File: src/rtl/addsub_arbiter.sv
// Round-robin sequencer that time-shares one external add/subtract datapath between two requesters.
// Optional feature macro: ADDSUB_ARB_OVF_EN adds the registered two's-complement overflow output rsp_ovf.
module addsub_arbiter #(
  parameter int WIDTH = 4
) (
  input  logic             clk,
  input  logic             rst_n,
  input  logic             r0_valid,
  output logic             r0_ready,
  input  logic             r0_sub,
  input  logic [WIDTH-1:0] r0_a,
  input  logic [WIDTH-1:0] r0_b,
  input  logic             r1_valid,
  output logic             r1_ready,
  input  logic             r1_sub,
  input  logic [WIDTH-1:0] r1_a,
  input  logic [WIDTH-1:0] r1_b,
  output logic             rsp_valid,
  input  logic             rsp_ready,
  output logic             rsp_id,
  output logic [WIDTH-1:0] rsp_result,
  output logic             rsp_carry,
  output logic [WIDTH-1:0] dp_a,
  output logic [WIDTH-1:0] dp_b,
  output logic             dp_sel,
  input  logic [WIDTH-1:0] dp_result,
  input  logic             dp_carry
`ifdef ADDSUB_ARB_OVF_EN
  ,
  output logic             rsp_ovf
`endif
);

  typedef enum logic [1:0] {
    IDLE    = 2'd0,
    OPERATE = 2'd1,
    RESP    = 2'd2
  } state_t;

  state_t           state_q, state_d;
  logic             last_id_q, last_id_d;
  logic [WIDTH-1:0] dp_a_q, dp_a_d;
  logic [WIDTH-1:0] dp_b_q, dp_b_d;
  logic             dp_sel_q, dp_sel_d;
  logic             rsp_valid_q, rsp_valid_d;
  logic             rsp_id_q, rsp_id_d;
  logic [WIDTH-1:0] rsp_result_q, rsp_result_d;
  logic             rsp_carry_q, rsp_carry_d;
  logic             grant0_s, grant1_s;

`ifdef ADDSUB_ARB_OVF_EN
  logic             rsp_ovf_q, rsp_ovf_d;

  // Signed overflow: operands agree in sign (add) or differ (subtract) and the result sign flips.
  function automatic logic ovf_calc(input logic a_msb, input logic b_msb,
                                    input logic sub, input logic res_msb);
    logic sign_cond;
    sign_cond = sub ? (a_msb != b_msb) : (a_msb == b_msb);
    return sign_cond && (res_msb != a_msb);
  endfunction
`endif

  // Grant selection: single valid requester wins; on a tie the one not served last wins.
  always_comb begin
    grant0_s = 1'b0;
    grant1_s = 1'b0;
    if (rst_n && (state_q == IDLE)) begin
      if (r0_valid && r1_valid) begin
        grant0_s = last_id_q;
        grant1_s = !last_id_q;
      end else begin
        grant0_s = r0_valid;
        grant1_s = r1_valid;
      end
    end else begin
      grant0_s = 1'b0;
      grant1_s = 1'b0;
    end
  end

  assign r0_ready = grant0_s;
  assign r1_ready = grant1_s;

  // Next-state and next-register computation for the IDLE/OPERATE/RESP sequence.
  always_comb begin
    state_d      = state_q;
    last_id_d    = last_id_q;
    dp_a_d       = dp_a_q;
    dp_b_d       = dp_b_q;
    dp_sel_d     = dp_sel_q;
    rsp_valid_d  = rsp_valid_q;
    rsp_id_d     = rsp_id_q;
    rsp_result_d = rsp_result_q;
    rsp_carry_d  = rsp_carry_q;
`ifdef ADDSUB_ARB_OVF_EN
    rsp_ovf_d    = rsp_ovf_q;
`endif
    case (state_q)
      IDLE: begin
        if (grant0_s) begin
          dp_a_d    = r0_a;
          dp_b_d    = r0_b;
          dp_sel_d  = r0_sub;
          rsp_id_d  = 1'b0;
          last_id_d = 1'b0;
          state_d   = OPERATE;
        end else if (grant1_s) begin
          dp_a_d    = r1_a;
          dp_b_d    = r1_b;
          dp_sel_d  = r1_sub;
          rsp_id_d  = 1'b1;
          last_id_d = 1'b1;
          state_d   = OPERATE;
        end else begin
          state_d = IDLE;
        end
      end
      OPERATE: begin
        // The ripple has had a full cycle from the registered operands; capture it now.
        rsp_result_d = dp_result;
        rsp_carry_d  = dp_carry;
        rsp_valid_d  = 1'b1;
`ifdef ADDSUB_ARB_OVF_EN
        rsp_ovf_d    = ovf_calc(dp_a_q[WIDTH-1], dp_b_q[WIDTH-1], dp_sel_q, dp_result[WIDTH-1]);
`endif
        state_d      = RESP;
      end
      RESP: begin
        if (rsp_ready) begin
          rsp_valid_d = 1'b0;
          state_d     = IDLE;
        end else begin
          state_d = RESP;
        end
      end
      default: begin
        rsp_valid_d = 1'b0;
        state_d     = IDLE;
      end
    endcase
  end

  // State and output registers; reset discards any in-flight operation.
  always_ff @(posedge clk or negedge rst_n) begin
    if (!rst_n) begin
      state_q      <= IDLE;
      last_id_q    <= 1'b1;
      dp_a_q       <= {WIDTH{1'b0}};
      dp_b_q       <= {WIDTH{1'b0}};
      dp_sel_q     <= 1'b0;
      rsp_valid_q  <= 1'b0;
      rsp_id_q     <= 1'b0;
      rsp_result_q <= {WIDTH{1'b0}};
      rsp_carry_q  <= 1'b0;
`ifdef ADDSUB_ARB_OVF_EN
      rsp_ovf_q    <= 1'b0;
`endif
    end else begin
      state_q      <= state_d;
      last_id_q    <= last_id_d;
      dp_a_q       <= dp_a_d;
      dp_b_q       <= dp_b_d;
      dp_sel_q     <= dp_sel_d;
      rsp_valid_q  <= rsp_valid_d;
      rsp_id_q     <= rsp_id_d;
      rsp_result_q <= rsp_result_d;
      rsp_carry_q  <= rsp_carry_d;
`ifdef ADDSUB_ARB_OVF_EN
      rsp_ovf_q    <= rsp_ovf_d;
`endif
    end
  end

  assign dp_a       = dp_a_q;
  assign dp_b       = dp_b_q;
  assign dp_sel     = dp_sel_q;
  assign rsp_valid  = rsp_valid_q;
  assign rsp_id     = rsp_id_q;
  assign rsp_result = rsp_result_q;
  assign rsp_carry  = rsp_carry_q;
`ifdef ADDSUB_ARB_OVF_EN
  assign rsp_ovf    = rsp_ovf_q;
`endif

endmodule
File: config.mk
export PLATFORM = asap7
export DESIGN_NAME = addsub_arbiter
export DESIGN_NICKNAME = d
export VERILOG_FILES = /design/src/rtl/addsub_arbiter.sv
export SDC_FILE = /design/constraint.sdc
export NUM_CORES = 1
export LEC_CHECK = 0
export BUFFER_PORTS_ARGS = -buffer_cell BUFx4_ASAP7_75t_R
export CORE_ASPECT_RATIO = 0.9
export CORE_MARGIN = 1
export CORE_UTILIZATION = 40
export CORNER = BC
export DETAILED_ROUTE_END_ITERATION = 12
export GPL_TIMING_DRIVEN = 0
export HOLD_SLACK_MARGIN = 2.0
export PLACE_DENSITY = 0.65
export SYNTH_ARGS = -nofsm -noshare
export SYNTH_HDL_FRONTEND = slang
export SYNTH_SLANG_ARGS = --single-unit
File: constraint.sdc
# times in ps, capacitances in fF
create_clock -name clk -period 450 [get_ports clk]
set_clock_uncertainty 10 [all_clocks]
set_input_delay 90 -clock clk [delete_from_list [all_inputs] [get_ports clk]]
set_output_delay 90 -clock clk [all_outputs]
set_load 1 [all_outputs]
==> impl_metrics.toml, run 1 <==
[critical_path]
crit_chain = "BUFx4 -> AND3x4 -> BUFx6f -> NAND3x1 -> INVx1 -> BUFx4"
endpoint_kind = "output port"
crit_type = "input port to output port"
cpPeakStageDelay_ps = 30
startpoint_type = "input port"
cpMostUsedCell = "BUFx4"
slowest_stage = "AND3x4"
crit_arrival_ps = 214
worstPathRequired_ps = 350
path_max_fanout = 20

[yosys]
yosysTopAreaCell = "DFFASRHQNx1"
seq_area_frac_synth = 0.4204
synth_area_leaders = "DFFASRHQNx1, AO31x2, AOI22x1, INVx1, OA211x2"
synth_cells = 118
yosysTopAreaCellShare = 0.4204
ys_ff_latch = 19
synth_cell_types = 20
ys_top_cells_by_count = "INVx1, DFFASRHQNx1, NAND2x1, OA211x2"
synth_ff_type = "DFFASRHQNx1"
syn_avg_cell_area_um2 = 0.1452
yosysMostFrequentCell = "INVx1"
yosys_warnings = 1
async_reset_ff_frac = 1.000
synth_area_um2 = 17.13

[pwr]
power.density_mw_per_mm2 = 13350
p_sw_mw = 0.1035
ir_drop_mv = 2.726
p_leak_nw = 12.24
p_clk_frac = 0.138
swShare = 0.3196
combPwrFrac = 0.487
p_int_mw = 0.2203
seq_power_share = 0.375

[die]
die_x_um = 8.898
num_rows = 22
start_util = 0.4205
die_h_um = 8.208
dieArea_um2 = 73.03
core_um2 = 40.74
io_pins = 46

[sta]
report.final.slew_viol_count = 0
grt_setup_unrepaired = "false"
period_share = 0.6969
finalHoldViolations = 0
max_slew_margin = 0.7277
tightest_slew_ps = 87.13
fin_crit_ps = 313.6
tns_ps = 0
max_freq_mhz = 3189
finalSetupViolCount = 0

[routing]
vias = 1256
wl_m3_um = 152
drc = 0
first_pass_iters = 2
wl_m4_um = 22
finalWirelength_um = 329
ant_nets = 0
wirelength_m2_um = 122
post_drt_wl_per_cell_um = 1.437
drtIter0Drc = 33
routed_via_density = 5.485

[placement]
place_congestion = 0.4807
dpl.hpwl_um = 268.2
port_buffers = 45
placed_cell_area_um2 = 23.79

[clock_network]
clock_latency_ps = 34
cts_tree = "done"
cts_setup_buffers = 0
cts_resized = 0
hold_buffers = 0
cts.clk_slew.worst_paths_ps = 25
cts.sinks = 19
cts_buffers = 3
cts-root-buf = "BUFx2"
clock_tree.buffer_depth = 2
cts_max_level = 1

[grt]
grt_pass1_vias = 1304
use_m3 = 0.1123
overflow = 0
use_m2 = 0.1254
m4_usage = 0.02278
track_usage = 0.06047
grt_max_degree = 21
grt_pass1_wl_um = 558
busiest_layer = "M2"

[cells_and_area]
nNetsFinal = 214
drive_above_1_share = 0.4541
fillers = 255
num_antenna_cells = 0
synthToLayoutAreaGrowth_pct = 41.54
fin_area_um2 = 24.25

[hold_path]
hold_class = "register to register"

[run]
timing.max_cap.violations = 0

[outcome]
status = "complete, no violations"
==> state kept, by name, indices dropped and copies added, names as in the netlist <==
signal and flops:
dp_a 4, last_id_q 1, rsp_valid 1, rsp_id 1
state_q 2, dp_sel 1, rsp_carry 1, dp_b 4
rsp_result 4
==> power by group through the flow <==
| stage | sequential (mW) | clock [mW] | combinational (mW) |
|---|---|---|---|
| global placement | 0.124 | 0 | 0.158 |
| detailed placement | 0.124 | 0 | 0.159 |
| CTS | 0.122 | 0.0453 | 0.159 |
| floorplan | 0.122 | 0 | 0.0951 |
| global route | 0.123 | 0.0475 | 0.166 |
| finish | 0.121 | 0.0445 | 0.158 |
==> critical path: cells and delay by family <==
kind / cells / cell delay (ps)
buffers and inverters: 4 / 73
and+or+nand+nor: 2 / 47
==> cell families (layout without fill, tap and decap cells) <==
logic type	after synthesis	count (layout)	share of synthesized area
other cells	1	19	0.002553
buf+inv	38	87	0.1285
compound gates	38	38	0.3217
simple gates	22	22	0.1268
flops	19	19	0.4204
==> stage by stage <==
step | power, mW | setup WS (ps) | hold WS [ps] | cells | utilization
6_report | 0.3237 | 136.4 | 28.44 | 229 | 0.5952
5_1_grt | 0.3363 | 131.3 | 29.45 | 229 | 0.5952
3_3_place_gp | 0.2819 | 136.3 | 28.24 | 225 | 0.5841
2_1_floorplan | 0.2170 | 188.7 | 27.22 | 136 | -
4_1_cts | 0.3263 | 136.5 | 28.64 | 229 | 0.5952
3_5_place_dp | 0.2828 | 136.9 | 28.56 | 225 | 0.5841
==> cell type report <==
cell class              instances  area [µm²]  share of cell area
plain buffers                   7      0.8311             0.03428
clock buffers                   4      0.4520             0.01864
inverters                      31       1.371             0.05652
multi-input cells              60       7.684              0.3169
flip-flops and latches         19       7.203              0.2971
well taps                      44       1.283             0.05292
tie cells                      19      0.8311             0.03428
repair buffers                 45       4.593              0.1894
==> cells in the final DEF (no fill, tap or decap) <==
| cell type | instances |
|---|---|
| AND2x2 | 1 |
| AND3x1 | 4 |
| AND3x4 | 1 |
| AO21x1 | 6 |
| AO31x2 | 9 |
| AOI22x1 | 9 |
| BUFx12 | 1 |
| BUFx2 | 4 |
| BUFx3 | 2 |
| BUFx4 | 45 |
| BUFx6f | 4 |
| DFFASRHQNx1 | 19 |
| INVx1 | 30 |
| INVx2 | 1 |
| NAND2x1 | 12 |
| NAND2x2 | 1 |
| NAND3x1 | 1 |
| OA211x2 | 10 |
| OA21x2 | 4 |
| OR2x2 | 1 |
| OR3x1 | 1 |
| TIEHIx1 | 19 |
==> per-layer routing <==
metal	part of all wire	up-vias
M4	0.067	35
M5	0.094	0
M7	0	-
M3	0.46	57
M6	0	0
M1	-	502
M2	0.37	662
==> worst paths after layout <==
kind / startpoint / to / slack [ps] / cells past startpoint
worst max register to register: state_q[1] / dp_b[0] / 288 / 5
worst max-delay path: rst_n / r0_ready / 136 / 6
min in group asynchronous: rst_n / rsp_valid / 47 / 1
max in group asynchronous: rst_n / last_id_q / 358 / 1
worst min-delay path: dp_a[1] / dp_a[1] / 28 / 1
worst min register to register: dp_a[1] / dp_a[1] / 28 / 1
(Power assumes the default switching activity.)
==> run 2: changes to the inputs <==
--- a/config.mk
+++ b/config.mk
@@ -13,7 +13,7 @@
 export DETAILED_ROUTE_END_ITERATION = 12
 export GPL_TIMING_DRIVEN = 0
 export HOLD_SLACK_MARGIN = 2.0
-export PLACE_DENSITY = 0.65
+export PLACE_DENSITY = 0.67
 export SYNTH_ARGS = -nofsm -noshare
 export SYNTH_HDL_FRONTEND = slang
 export SYNTH_SLANG_ARGS = --single-unit
==> constraint.sdc (replaced) <==
# times in ps, capacitances in fF
create_clock -name clk -period 255 [get_ports clk]
set_clock_uncertainty 10 [all_clocks]
set_input_delay 51 -clock clk [delete_from_list [all_inputs] [get_ports clk]]
set_output_delay 51 -clock clk [all_outputs]
set_load 1 [all_outputs]
==> impl_metrics.toml, run 2 (synthesized netlist as in run 1, its figures left out) <==
[clock_network]
clock_tree.buffer_depth = 2
cts_buffers = 3
cts.sinks = 19
cts_resized = 0
cts-root-buf = "BUFx2"
clock_latency_ps = 33
cts_max_level = 1
hold_buffers = 0
cts.clk_slew.worst_paths_ps = 24
cts_setup_buffers = 0
cts_tree = "done"

[die]
die_x_um = 8.898
die_h_um = 8.208
dieArea_um2 = 73.03
start_util = 0.4205
io_pins = 46
core_um2 = 40.74
num_rows = 22

[routing]
finalWirelength_um = 322
ant_nets = 0
drtIter0Drc = 5
routed_via_density = 5.555
drc = 0
vias = 1272
post_drt_wl_per_cell_um = 1.406
first_pass_iters = 2

[sta]
finalSetupViolCount = 0
max_slew_margin = 0.7258
grt_setup_unrepaired = "false"
finalHoldViolations = 0
period_share = 0.9559
max_freq_mhz = 4103
report.final.slew_viol_count = 0
fin_crit_ps = 243.7
worst_hold_slack_ps = 9.005
tightest_slew_ps = 87.73
tns_ps = 0

[cells_and_area]
layout_commonest_cell = "BUFx4"
drive_above_1_share = 0.4541
final_cell_mix = "BUFx4, INVx1, DFFASRHQNx1, TIEHIx1, NAND2x1"
nNetsFinal = 214
num_antenna_cells = 0
synthToLayoutAreaGrowth_pct = 41.54
utilization = 0.5952

[critical_path]
startpoint_type = "register"
worstPathRequired_ps = 194
path_max_fanout = 10
endpoint_kind = "output port"
crit_type = "register to output port"
crit_arrival_ps = 183

[hold_path]
hold_class = "input port to asynchronous set/reset pin"

[grt]
grt_pass1_wl_um = 536
overflow = 0
track_usage = 0.05710
grt_pass1_vias = 1305
grt_max_degree = 21

[pwr]
p_leak_nw = 12.24
power.density_mw_per_mm2 = 23550
ir_drop_mv = 5.665

[run]
timing.max_cap.violations = 0

[outcome]
status = "complete, no violations"

[placement]
place_congestion = 0.4820
dpl.hpwl_um = 270.7
port_buffers = 45
==> run 2: final timing paths <==
path | start | endpoint | slack (ps) | depth (start not counted)
min | rst_n | rsp_result[2] | 9 | 1
max in group asynchronous | rst_n | last_id_q | 202 | 1
min reg2reg | dp_a[0] | dp_a[0] | 29 | 1
max reg2reg | state_q[1] | dp_a[2] | 92 | 5
max | last_id_q | r0_ready | 11 | 4
min in group clk | rsp_ready | state_q[1] | 25 | 3
==> run 2: worst max-delay path, cell delays in order, from the launching register on <==
cell and delay, ps:
DFFASRHQNx1 53, NAND2x1 35, NAND3x1 33, INVx1 8, BUFx4 19
==> run 2: stage by stage <==
stage	cells	power (mW)	worst slack (ps)	area [µm²]
after floorplan	136	0.3828	71.65	17.92
after global placement	225	0.4967	19.84	23.79
after detailed placement	225	0.5003	19.64	23.79
after CTS	229	0.5753	9.898	24.25
after global routing	229	0.5927	3.371	24.25
final	229	0.5709	11.25	24.25
==> run 2: layer usage <==
metal	vias up	wire, µm	track usage
M1	502	-	-
M2	678	112	0.1138
M3	61	152	0.1127
M4	31	24	0.01822
M5	0	32	0.03686
M6	0	0	0
M7	-	0	0
==> run 2: layout make-up <==
type                    instances  area (µm²)
inverters                      31       1.371
fillers                       232       16.49
multi-input cells              60       7.684
plain buffers                   7      0.8311
clock buffers                   4      0.4520
repair buffers                 45       4.593
tie cells                      19      0.8311
flip-flops and latches         19       7.203
well taps                      44       1.283
==> run 2: where the power goes <==
group          total (mW)  switching [mW]  internal [mW]
sequential          0.215          0.0310          0.184
combinational       0.278           0.116          0.162
clock              0.0774          0.0350         0.0425
total               0.571           0.182          0.389
